## src/rtl/clk_rate_monitor_if.sv

```systemverilog
// Bundles the measured clock, enable and the measurement results of clk_rate_monitor.
// The monitor uses the slave modport and the stimulus or consumer side uses the master modport.
interface clk_rate_monitor_if #(
  parameter int CNT_W = 16
) ();
  logic             div_clk;
  logic             enable;
  logic [CNT_W-1:0] edge_count;
  logic             meas_valid;
  logic             in_range;
  logic             stuck;

  modport master (
    output div_clk, enable,
    input  edge_count, meas_valid, in_range, stuck
  );

  modport slave (
    input  div_clk, enable,
    output edge_count, meas_valid, in_range, stuck
  );
endinterface

```

## src/rtl/clk_rate_monitor.sv

```systemverilog
// Counts synchronized div_clk rising edges over back-to-back windows of clk_in cycles.
// Reports the count, a tolerance check against the expected rate, and a stuck-clock flag.
//
//   state   | meaning
//   IDLE    | not measuring; counters held at zero, stuck cleared
//   MEASURE | window running; edges and stuck time being counted
module clk_rate_monitor #(
  parameter int WINDOW_CYCLES = 1024,
  parameter int EXPECT_EDGES  = 64,
  parameter int TOL_EDGES     = 1,
  parameter int STUCK_CYCLES  = 64,
  parameter int CNT_W         = 16
) (
  input  logic              clk_in,
  input  logic              rst_n,
  clk_rate_monitor_if.slave mon
);

  localparam int WIN_W = $clog2(WINDOW_CYCLES);
  localparam int STK_W = $clog2(STUCK_CYCLES + 1);
  localparam int LO_INT = (EXPECT_EDGES > TOL_EDGES) ? (EXPECT_EDGES - TOL_EDGES) : 0;
  localparam int HI_INT = EXPECT_EDGES + TOL_EDGES;

  localparam logic [WIN_W-1:0] WIN_LAST  = WIN_W'(WINDOW_CYCLES - 1);
  localparam logic [STK_W-1:0] STK_MAX   = STK_W'(STUCK_CYCLES);
  localparam logic [CNT_W:0]   LO_EXT    = (CNT_W + 1)'(LO_INT);
  localparam logic [CNT_W:0]   HI_EXT    = (CNT_W + 1)'(HI_INT);

  typedef enum logic {IDLE, MEASURE} state_t;

  state_t           state_q;
  logic             s1_q, s2_q, s3_q;
  logic [WIN_W-1:0] win_cnt_q;
  logic [CNT_W-1:0] edge_cnt_q;
  logic [STK_W-1:0] stuck_cnt_q;
  logic [CNT_W-1:0] edge_count_q;
  logic             meas_valid_q;
  logic             in_range_q;
  logic             stuck_q;

  logic             rise;
  logic             measuring;
  logic [CNT_W:0]   sum_ext;
  logic [CNT_W-1:0] edge_sum_d;
  logic             in_range_d;
  logic [STK_W-1:0] stuck_cnt_d;

  assign rise      = s2_q & ~s3_q;
  assign measuring = (state_q == MEASURE) && mon.enable;

  // Saturating count including a rise on the current cycle, so a rise on the final
  // window cycle closes into this window rather than leaking into the next one.
  always_comb begin
    sum_ext    = {1'b0, edge_cnt_q} + (CNT_W + 1)'(rise);
    edge_sum_d = sum_ext[CNT_W] ? {CNT_W{1'b1}} : sum_ext[CNT_W-1:0];
    in_range_d = ({1'b0, edge_sum_d} >= LO_EXT) && ({1'b0, edge_sum_d} <= HI_EXT);
  end

  always_comb begin
    stuck_cnt_d = '0;
    if (measuring && !rise) begin
      stuck_cnt_d = (stuck_cnt_q == STK_MAX) ? stuck_cnt_q : stuck_cnt_q + STK_W'(1);
    end
  end

  always_ff @(posedge clk_in or negedge rst_n) begin
    if (!rst_n) begin
      state_q      <= IDLE;
      s1_q         <= 1'b0;
      s2_q         <= 1'b0;
      s3_q         <= 1'b0;
      win_cnt_q    <= '0;
      edge_cnt_q   <= '0;
      stuck_cnt_q  <= '0;
      edge_count_q <= '0;
      meas_valid_q <= 1'b0;
      in_range_q   <= 1'b0;
      stuck_q      <= 1'b0;
    end else begin
      s1_q         <= mon.div_clk;
      s2_q         <= s1_q;
      s3_q         <= s2_q;
      meas_valid_q <= 1'b0;
      stuck_cnt_q  <= stuck_cnt_d;
      stuck_q      <= (stuck_cnt_d == STK_MAX);
      case (state_q)
        IDLE: begin
          win_cnt_q  <= '0;
          edge_cnt_q <= '0;
          if (mon.enable) state_q <= MEASURE;
        end
        MEASURE: begin
          // A falling enable wins over a coinciding window end: nothing is published.
          if (!mon.enable) begin
            state_q    <= IDLE;
            win_cnt_q  <= '0;
            edge_cnt_q <= '0;
          end else if (win_cnt_q == WIN_LAST) begin
            edge_count_q <= edge_sum_d;
            in_range_q   <= in_range_d;
            meas_valid_q <= 1'b1;
            win_cnt_q    <= '0;
            edge_cnt_q   <= '0;
          end else begin
            win_cnt_q  <= win_cnt_q + WIN_W'(1);
            edge_cnt_q <= edge_sum_d;
          end
        end
        default: state_q <= IDLE;
      endcase
    end
  end

  assign mon.edge_count = edge_count_q;
  assign mon.meas_valid = meas_valid_q;
  assign mon.in_range   = in_range_q;
  assign mon.stuck      = stuck_q;

endmodule

```

## src/flat_wrapper.sv

```systemverilog
// flat-port wrapper written by rule: the top's interface ports become plain ports
module clk_rate_monitor_flat 
#(
  parameter int WINDOW_CYCLES = 1024,
  parameter int EXPECT_EDGES  = 64,
  parameter int TOL_EDGES     = 1,
  parameter int STUCK_CYCLES  = 64,
  parameter int CNT_W         = 16
)
  (clk_in, rst_n, mon_div_clk, mon_enable, mon_edge_count, mon_meas_valid, mon_in_range, mon_stuck);
  clk_rate_monitor_if #(.CNT_W(CNT_W)) mon_i ();
  input  logic clk_in;
  input  logic rst_n;
  input wire logic [$bits(mon_i.div_clk)-1:0] mon_div_clk;
  input wire logic [$bits(mon_i.enable)-1:0] mon_enable;
  output wire logic [$bits(mon_i.edge_count)-1:0] mon_edge_count;
  output wire logic [$bits(mon_i.meas_valid)-1:0] mon_meas_valid;
  output wire logic [$bits(mon_i.in_range)-1:0] mon_in_range;
  output wire logic [$bits(mon_i.stuck)-1:0] mon_stuck;
  assign mon_i.div_clk = mon_div_clk;
  assign mon_i.enable = mon_enable;
  assign mon_edge_count = mon_i.edge_count;
  assign mon_meas_valid = mon_i.meas_valid;
  assign mon_in_range = mon_i.in_range;
  assign mon_stuck = mon_i.stuck;
  clk_rate_monitor #(.WINDOW_CYCLES(WINDOW_CYCLES), .EXPECT_EDGES(EXPECT_EDGES), .TOL_EDGES(TOL_EDGES), .STUCK_CYCLES(STUCK_CYCLES), .CNT_W(CNT_W)) u_core (.clk_in(clk_in), .rst_n(rst_n), .mon(mon_i));
endmodule
```

## config.mk

```make
export PLATFORM = ihp-sg13g2
export DESIGN_NAME = clk_rate_monitor_flat
export DESIGN_NICKNAME = d
export VERILOG_FILES = /design/src/rtl/clk_rate_monitor_if.sv /design/src/rtl/clk_rate_monitor.sv /design/src/flat_wrapper.sv
export SDC_FILE = /design/constraint.sdc
export NUM_CORES = 1
export LEC_CHECK = 0
export ABC_AREA = 1
export BUFFER_PORTS_ARGS = -buffer_cell sg13g2_buf_4
export CORE_MARGIN = 20
export CORE_UTILIZATION = 52
export CTS_CLUSTER_DIAMETER = 80
export DETAILED_ROUTE_END_ITERATION = 7
export PLACE_DENSITY = 0.77
export SLEW_MARGIN = 20
export SYNTH_ARGS = -nofsm -noshare
export SYNTH_HDL_FRONTEND = slang
export SYNTH_SLANG_ARGS = --single-unit
export TNS_END_PERCENT = 100
```

## constraint.sdc

```tcl
create_clock -name clk_in -period 1.7 [get_ports clk_in]
set_input_delay 0.085 -clock clk_in [delete_from_list [all_inputs] [get_ports clk_in]]
set_output_delay 0.085 -clock clk_in [all_outputs]
set_load 0.1 [all_outputs]
```

==> results of run 1 <==
-- state kept, by name (all words and copies together) (netlist names), 7 cells and up --
name,count
u_core.edge_cnt_q,16
u_core.mon.edge_count,16
u_core.win_cnt_q,10
u_core.stuck_cnt_q,7
-- routing by layer --
layer	up-vias	part of all wire [%]	track usage, %
Metal5	-	0	0
Metal4	0	4.1	0
Metal3	57	37	7.94
Metal2	896	59	15.7
Metal1	1057	-	-
-- path summary, 6_finish.rpt --
path | endpoint | start | cells after the start
worst max-delay path | u_core.mon.in_range | u_core.s3_q | 16
max in group asynchronous | u_core.mon.edge_count[1] | rst_n | 3
min in group clk_in | u_core.s2_q | u_core.s1_q | 0
worst min register to register | u_core.s2_q | u_core.s1_q | 0
worst max register to register | u_core.mon.in_range | u_core.s3_q | 16
worst min-delay path | u_core.edge_cnt_q[12] | rst_n | 1
-- cells by family (layout without fill, tap and decap cells) --
family | count (synthesis) | after routing
AO/OA/AOI/OAI | 41 | 41
XOR/XNOR | 10 | 10
buffers and inverters | 31 | 122
flip-flops | 56 | 56
multiplexers | 2 | 2
AND/OR/NAND/NOR | 116 | 116
-- worst reg2reg max path, delay by kind of cell (launching register included) --
kind / cells / stage delay (ns)
AOI/OAI and AO/OA: 1 / 0.13
buffers and inverters: 2 / 0.13
DFF: 1 / 0.19
and+or+nand+nor: 13 / 1.26
-- cell type report --
type / count / area share, %
repair buffers: 81 / 16.4
clock buffers: 16 / 3.17
flip-flops and latches: 56 / 48.0
inverters: 25 / 2.50
multi-input cells: 169 / 29.9
-- what timing repair did --
action                                 in CTS  in global routing
endpoints found under the hold margin       2                  0
hold buffers                                2                  0
setup endpoints to repair                  10                 33
pin swaps                                   2                  3
gates resized for setup                    11                 38
setup buffers                              10                 15
-- through the flow --
step / hold slack, ns / power, uW
floorplan: 0.117 / 1820
global placement: 0.177 / 1850
detailed placement: 0.177 / 1850
CTS: 0.0292 / 2360
global route: 0.0131 / 2410
finish: 0.0362 / 2350
-- placed cells by master, fill, tap and decap left out, drive strengths merged --
master       instances
nand2b               3
nor2                43
a21oi               26
mux2                 2
dlygate4sd3          2
nor2b                7
nand4                4
nand3                9
a21o                 6
buf                 95
nor4                 1
nand2               31
nor3                17
o21ai                8
inv                 25
and3                 1
dfrbpq              56
xnor2                7
a22oi                1
xor2                 3
-- power by group through the flow --
stage          clock [uW]  combinational (uW)  sequential [uW]
2_1_floorplan           0                13.9             1810
3_3_place_gp            0                42.9             1810
3_5_place_dp            0                43.8             1810
4_1_cts               535                47.1             1780
5_1_grt               582                53.1             1780
6_report              518                48.0             1780
==> results.md, run 1 <==
* Xor and xnor area share after synthesis at 3.23%
* Final ANT Viol Nets at 0
* Internal cell power at between 2000 and 2500 uW
* First-pass GRT wire length at 11,400 um
* Power per cell area at 410 nW/um^2
* Syn-to-layout area delta at 27.5%
* Reg2Reg Setup Slack at -0.13 ns
* Slew headroom at 90.0%
* Static Leak at about 0.18 uW
* Final WL at roughly 7500 um
* Synth top area share at 61.1%
* Synthesized cell area at 4490 um^2
* Vert. Die Dim at 133 um
* CP max stage cell: dfrbpq_2
* Wl on Metal2 at 4450 um
* Share of cells above drive strength 1 at approximately 27%
* Tap Count at 0
* Sink Count at 56
* Crit. End Element: flop
* Largest family of logic cells by synthesized area: simple AND/OR/NAND/NOR gates
* TNS Setup at -1.39 ns
* Final setup margin at -0.131 ns
* CP max FO at 3
* CTS Root Cell: buf_4
* Comb power frac at 2.0%
* Mapped Cells at 256
* Failing checks: setup timing
* Max Cap Violations at 0
* Register Area at 2750 um^2
* Clk Latency, worst-skew pair at 0.23 ns
* GRT overflow at 0
* Vias in the first global route at between 1,500 and 2,000
* Unique masters post-synth at 26
* Min Tclk post-route at 1.83 ns
* Max IR drop VDD at 4.70 mV
* Cells along the critical path: inv_4 -> nand3_1 -> nor3_2 -> nand4_1 -> nor3_2 -> buf_2 -> nand3_1 -> nor2_2 -> nand3_1 -> a21oi_1 -> nand2_1 -> nor2_1 -> nand3_1 -> nor2_1 -> nand2_1 -> nand2_1
* Simple-Gate Fraction of Synth Area at approximately 22%
* Cell mode on critical path: nand3_1
* Mux contribution to synthesized area at 0.808%
* Sw Share at a little over an eighth
* Clock Power Share at 22.1%
* Ranking of synthesized cells by area: dfrbpq_1, nor2_1, a21oi_1
* CTS tree: built
* Placed cell count at approximately 300
* Compound-Gate Fraction of Synth Area at 8.81%
* Register area share after synthesis at 61.1%
* Maximum buffer depth of the clock tree at 2
* WP buf/inv at 2
* CTS clk-pin slew, worst paths at 0.06 ns
* Final hold vios at 0
* # rows at 23
* N_diodes at 0
* Crit path launch type: flop
* Top-count cell post-synth: dfrbpq_1
* Initial core utilization at 55.7%
* Utilization after layout at 71.1%
* GPL Wtd Cong at 0.484
* CP required at 1.82 ns
* Area after DPL at between 5000 and 6000 um^2
* Synth warn at 1
* H-tree levels at 3
* Tcrit/Tclk final at 108%
* Routed WL per cell at 21.7 um
* Synth Register Bits at 56
* Total number of vias at 2,010
* Post-place setup slack at -0.119 ns
* Layout Cells excl Fill at 347
* Hpwl dp at 5210 um
* Register share of total power at 75.9%
* Slowest stage delay, CP at between 0.15 and 0.2 ns
* # nets final at ~350
* P_sw at 314 uW
* Setup Skew at about 0.009 ns
* Num CTS Buffers at 9
* Fin area at 5720 um^2
* GRT Overall Usage at 5.66%
* Synth top cells by count: dfrbpq_1, nor2_1, nand2_1
* Initial DRC count at approximately 120
* DRC errors left at 0
* Die Width at 133 um
* Outcome: finished, violations left
* Worst path top cell family by delay: simple AND/OR/NAND/NOR gates
* Count of input and output buffers at 22
* DR pass1 iterations at 4
* Fin. max-slew vios at 0
* Vias per Instance at 5.79
* DIE AREA at 17,700 um^2
* Fillers at between 300 and 400
* Peak Freq at 546 MHz
* Top_reg_cell synth: dfrbpq_1
* Metal3 routed WL at 2780 um
* Core footprint at 8050 um^2
* Top cell type by total area after synthesis: dfrbpq_1
* Pins over their fanout limit at 0
* Worst hold path class: input pin to asynchronous set/reset pin
* RSZ-0062 raised after global routing: true
* CP arrival at a little under 2 ns
* Largest net degree at the start of global routing at 9
* Worst-Margin Slew at 0.251 ns
* Wire length on Metal4 at between 300 and 400 um
* Syn Nets at 260
* Area taken by multi-input logic gates at 1710 um^2
* Setup violations, final at 18
* Crit path kind: flop to flop
* Initial antenna violation count at 0
* IO Count at 23
* Mean Syn Cell Area at 17.5 um^2
Note: power is estimated with default switching activity, not from simulation.
==> run 2, diff against run 1 <==
- ABC_AREA: 1 -> not set
==> results.md, run 2 <==
* Routed WL per cell at 22.3 um
* Initial DRC count at between 60 and 70
* Post-CTS sizing at 0
* Vert. Die Dim at roughly 130 um
* Crit path launch type: flop
* Maximum buffer depth of the clock tree at 2
* Synth Register Bits at 56
* TNS Setup at 0 ns
* Cell mode on critical path: nand4_1
* Syn Nets at 254
* Power per cell area at approximately 440 nW/um^2
* IO Count at 23
* DIE AREA at 18,000 um^2
* Top cell type by total area after synthesis: dfrbpq_1
* Mean Syn Cell Area at around 18 um^2
* Layout Cells excl Fill at 294
* Outcome: completed
* Most frequent cells in the layout: dfrbpq_1, nor2_1, buf_4
* # nets final at 300
* Synth top cells by count: dfrbpq_1, nor2_1, nand2_1
* Pins over their fanout limit at 0
* Register area share after synthesis at 59.5%
* Static Leak at ~0.23 uW
* Hpwl dp at 5080 um
* # rows at 24
* Top-count cell post-synth: dfrbpq_1
* Slew headroom at 86.0%
* Crit. End Element: flop
* DR pass1 iterations at 4
* Synth warn at 1
* Ranking of synthesized cells by area: dfrbpq_1, nor2_1, o21ai_1
* Synth top area share at about three fifths
* Synthesized cell area at 4610 um^2
* Initial core utilization at 54.3%
* Setup Skew at 0.00825 ns
* CP max FO at 6
* Share of cells above drive strength 1 at 12.2%
* H-tree levels at 3
* Tcrit/Tclk final at 85.9%
* Worst hold path class: input pin to asynchronous set/reset pin
* Slowest stage delay, CP at 0.37 ns
* Wire length on Metal4 at about 190 um
* CTS tree: built
* Metal3 routed WL at 3100 um
* Top layer used by detailed routing: Metal4
* Sink Count at 56
* CTS Root Cell: buf_4
* Final WL at between 6000 and 7000 um
* Placed cell count at between 200 and 300
* DRC errors left at 0
* Largest net degree at the start of global routing at 9
* GRT overflow at 0
* CP arrival at approximately 1.6 ns
* Final ANT Viol Nets at 0
* Wl on Metal2 at 3270 um
* Utilization after layout at 60.7%
* GRT Overall Usage at 5.33%
* Unique masters post-synth at 30
* Max Cap Violations at 0
* Total number of vias at 1,846
* WP buf/inv at 1
* Syn-to-layout area delta at 11.9%
* Worst-Margin Slew at 0.351 ns
* Min Tclk post-route at 1.46 ns
* Final setup margin at 0.240 ns
* Max IR drop VDD at ~3.2 mV
* Post-place setup slack at between 0.2 and 0.25 ns
* Clk Latency, worst-skew pair at 0.24 ns
* Crit path kind: flop to flop
* CP required at 1.80 ns
* CTS clk-pin slew, worst paths at ~0.05 ns
* Tap Count at 0
* Final hold vios at 0
* N_diodes at 0
* Peak Freq at 685 MHz
* Levels on crit path at 5
* Count of input and output buffers at 22
* Mapped Cells at 250
* Die Width at between 100 and 150 um
* Fin. max-slew vios at 0
* Worst path top cell family by delay: simple AND/OR/NAND/NOR gates
* RSZ-0062 raised after global routing: false
* First-pass GRT wire length at 10,800 um
* CP max stage cell: nand4_1
* Cells along the critical path: nand4_1 -> nor3_2 -> nand4_1 -> buf_1 -> o21ai_1
* Vias per Instance at approximately 6.3
* Core footprint at 8490 um^2
* Num CTS Buffers at 9
* GPL Wtd Cong at 0.479
* Vias in the first global route at 1,875
* R2R cell count at 5
* Commonest non-fill, non-tap cell in the layout: dfrbpq_1
* Initial antenna violation count at 0
* Setup violations, final at 0
* Top_reg_cell synth: dfrbpq_1
run 2: changes by cell type after synthesis, sizes merged, moves of 5 or more:
cell	previous run	this run
a21oi	26	7
a21o	6	1
o21ai	8	21
nor3	17	8
nor4	1	6
xor2	3	8
and2	0	7
nor2	43	36
inv	25	7
nand4	4	9
run 2: where the power goes:
| group | internal (uW) | switching [uW] |
|---|---|---|
| clock network | 195 | 250 |
| registers | 1780 | 4.58 |
| logic | 16.3 | 29.8 |
run 2: metrics by stage:
step                      hold slack [ns]  cell area [um^2]  total power [uW]
after CTS                          0.0354              5150              2290
after floorplan                     0.117              4610              1830
after global routing               0.0213              5150              2330
after global placement              0.177              4990              1850
after detailed placement            0.178              4990              1850
final                              0.0428              5150              2280
run 2: final timing paths:
check                                         start                   endpoint  slack, ns
worst max-delay path            u_core.win_cnt_q[0]  u_core.mon.edge_count[14]       0.24
worst max register to register  u_core.win_cnt_q[0]  u_core.mon.edge_count[14]       0.24
worst min register to register          u_core.s1_q                u_core.s2_q       0.20
max in group asynchronous                     rst_n                u_core.s2_q       1.16
worst min-delay path                          rst_n  u_core.mon.edge_count[10]       0.04
min in group clk_in                     u_core.s1_q                u_core.s2_q       0.20
run 2: logic make-up (layout without fill, tap and decap cells):
| group | count (synthesis) | after routing | share of synthesized area, % |
|---|---|---|---|
| simple gates | 127 | 127 | 24.3 |
| compound gates | 29 | 29 | 5.79 |
| xor+xnor | 18 | 18 | 5.67 |
| buf+inv | 14 | 58 | 2.32 |
| flops | 56 | 56 | 59.5 |
| mux | 6 | 6 | 2.36 |
run 2: layout make-up:
cell class | count | area [um^2]
Sequential cell | 56 | 2740
Inverter | 7 | 38.1
Timing Repair Buffer | 42 | 484
Clock buffer | 9 | 131
Multi-Input combinational cell | 180 | 1760
Fill cell | 463 | 3340
run 2: worst register-to-register path, stage delays in order (launching register included):
cell,delay [ns]
dfrbpq_1,0.23
nand4_1,0.22
nor3_2,0.21
nand4_1,0.37
buf_1,0.20
o21ai_1,0.10
run 2: what timing repair did:
item / in CTS / in global routing
endpoints found under the hold margin: 2 / 0
hold buffers: 2 / 0
setup buffers: 0 / 0
run 2: layer usage:
metal,track usage (%),vias up
Metal1,-,987
Metal2,12.7,819
Metal3,9.08,40
Metal4,0,0
Metal5,0,-
==> run 3, diff against run 2 <==
- CORE_UTILIZATION: 52 -> 62
- PLACE_DENSITY: 0.77 -> 0.86
- clock period: 1.7 -> 1.8 ns (I/O delays scaled with it)
==> results.md, run 3 (synthesized netlist as in run 2, its figures left out) <==
* Die Width at 126 um
* Most frequent cells in the layout: dfrbpq_1, nor2_1, buf_4
* Hold_ws at around 0.045 ns
* Initial antenna violation count at 0
* CP max FO at 8
* # nets final at between 200 and 300
* Max IR drop VDD at 5.85 mV
* Power per cell area at 418 nW/um^2
* Setup violations, final at 0
* Layout Cells excl Fill at 292
* Commonest non-fill, non-tap cell in the layout: dfrbpq_1
* GRT Overall Usage at under 10%
* Tcrit/Tclk final at 80.2%
* Min Tclk post-route at 1.44 ns
* Count of input and output buffers at 22
* Final hold vios at 0
* Crit path launch type: flop
* Clk Latency, worst-skew pair at between 0.2 and 0.25 ns
* Syn-to-layout area delta at 11.5%
* # rows at 22
* GPL Wtd Cong at approximately 0.48
* Hpwl dp at 5000 um
* Peak Freq at 693 MHz
* WP buf/inv at 2
* Setup Skew at 0.00230 ns
* Maximum buffer depth of the clock tree at 2
* Share of cells above drive strength 1 at 12.0%
* Worst hold path class: input pin to asynchronous set/reset pin
* CTS clk-pin slew, worst paths at 0.05 ns
* RSZ-0062 raised after global routing: false
* Setup crit start: u_core.win_cnt_q[0]
* Num CTS Buffers at 9
* Initial DRC count at 61
* DR pass1 iterations at 4
* Outcome: completed
* Crit path kind: flop to flop
* Vert. Die Dim at 126 um
* Final WL at approximately 6500 um
* Vias in the first global route at 1,840
* Placed cell count at 281
* Pins over their fanout limit at 0
* GRT overflow at 0
* Fillers at 317
* R2R cell count at 6
* DRC errors left at 0
* Tap Count at 0
* Post-CTS sizing at 0
* Total power at approximately 2100 uW
* Total number of vias at 1,825
* Routed WL per cell at 22.2 um
* TNS Setup at 0 ns
* CP arrival at 1.54 ns
* Fin. max-slew vios at 0
* Max Cap Violations at 0
* Core footprint at about 7000 um^2
* Levels on crit path at 6
* CP max stage cell: dfrbpq_1
* CP required at around 1.9 ns
* Slowest stage delay, CP at between 0.2 and 0.25 ns
* Final ANT Viol Nets at 0
* N_diodes at 0
* Worst path top cell family by delay: simple AND/OR/NAND/NOR gates
* IO Count at 23
* CTS tree: built
* Setup bufs post-CTS at 0
* Hold Buf Count CTS at 2
* Static Leak at 0.155 uW
* CTS Root Cell: buf_4
* Initial core utilization at 64.5%
* Crit. End Element: flop
* Crit Reg-Reg Startpoint: u_core.win_cnt_q[0]
* Worst-Margin Slew at 0.338 ns
* DIE AREA at 15,900 um^2
* Vias per Instance at 6.25
* Largest net degree at the start of global routing at 9
* Cells along the critical path: nand4_1 -> nor3_2 -> nand4_1 -> buf_1 -> buf_1 -> o21ai_1
* First-pass GRT wire length at 10,800 um
* Slew headroom at 86.5%
* Sink Count at 56
* H-tree levels at 3
run 3: cell count changes in the layout (fill, tap and decap cells not counted):
| cell | previous run | this run |
|---|---|---|
| buf_1 | 17 | 16 |
| buf_2 | 1 | 0 |
run 3: layout make-up:
class                           count  area, um^2  share of cell area, %
Clock buffer                        9         131                   2.54
Timing Repair Buffer               40         468                   9.11
Sequential cell                    56        2740                   53.4
Inverter                            7        38.1                  0.742
Multi-Input combinational cell    180        1760                   34.2
run 3: stage by stage:
| stage | worst slack (ns) | area [um^2] | utilization, % |
|---|---|---|---|
| finish | 0.357 | 5140 | 71.9 |
| global placement | 0.459 | 4980 | 69.6 |
| detailed placement | 0.361 | 4980 | 69.6 |
| global route | 0.185 | 5140 | 71.9 |
| floorplan | 0.603 | 4610 | - |
| CTS | 0.341 | 5140 | 71.9 |
run 3: layer usage:
metal | GRT usage [%] | vias up | part of all wire (%) | routed length (um)
Metal5 | 0 | - | 0 | 0
Metal4 | 0 | 0 | 2.2 | 144
Metal1 | - | 982 | - | -
Metal3 | 9.34 | 36 | 44 | 2890
Metal2 | 15.5 | 807 | 53 | 3460
run 3: worst register-to-register path: cells and delay by family (launching register included):
| kind | cells | stage delay, ns |
|---|---|---|
| buffers and inverters | 2 | 0.35 |
| AO/OA/AOI/OAI | 1 | 0.11 |
| flip-flops | 1 | 0.23 |
| AND/OR/NAND/NOR | 3 | 0.62 |
run 3: where the power goes:
group	internal (uW)	total, uW	switching, uW
combinational	14.8	43.0	28.1
sequential	1680	1690	4.45
clock	184	417	233
total	1880	2150	266
run 3: final timing paths:
path / to / slack [ns]
hold / removal: u_core.mon.edge_count[14] / 0.05
min in group clk_in: u_core.s2_q / 0.21
hold reg to reg: u_core.s2_q / 0.21
max in group asynchronous: u_core.s1_q / 1.24
setup reg to reg: u_core.mon.edge_count[10] / 0.36
setup / recovery: u_core.mon.edge_count[10] / 0.36
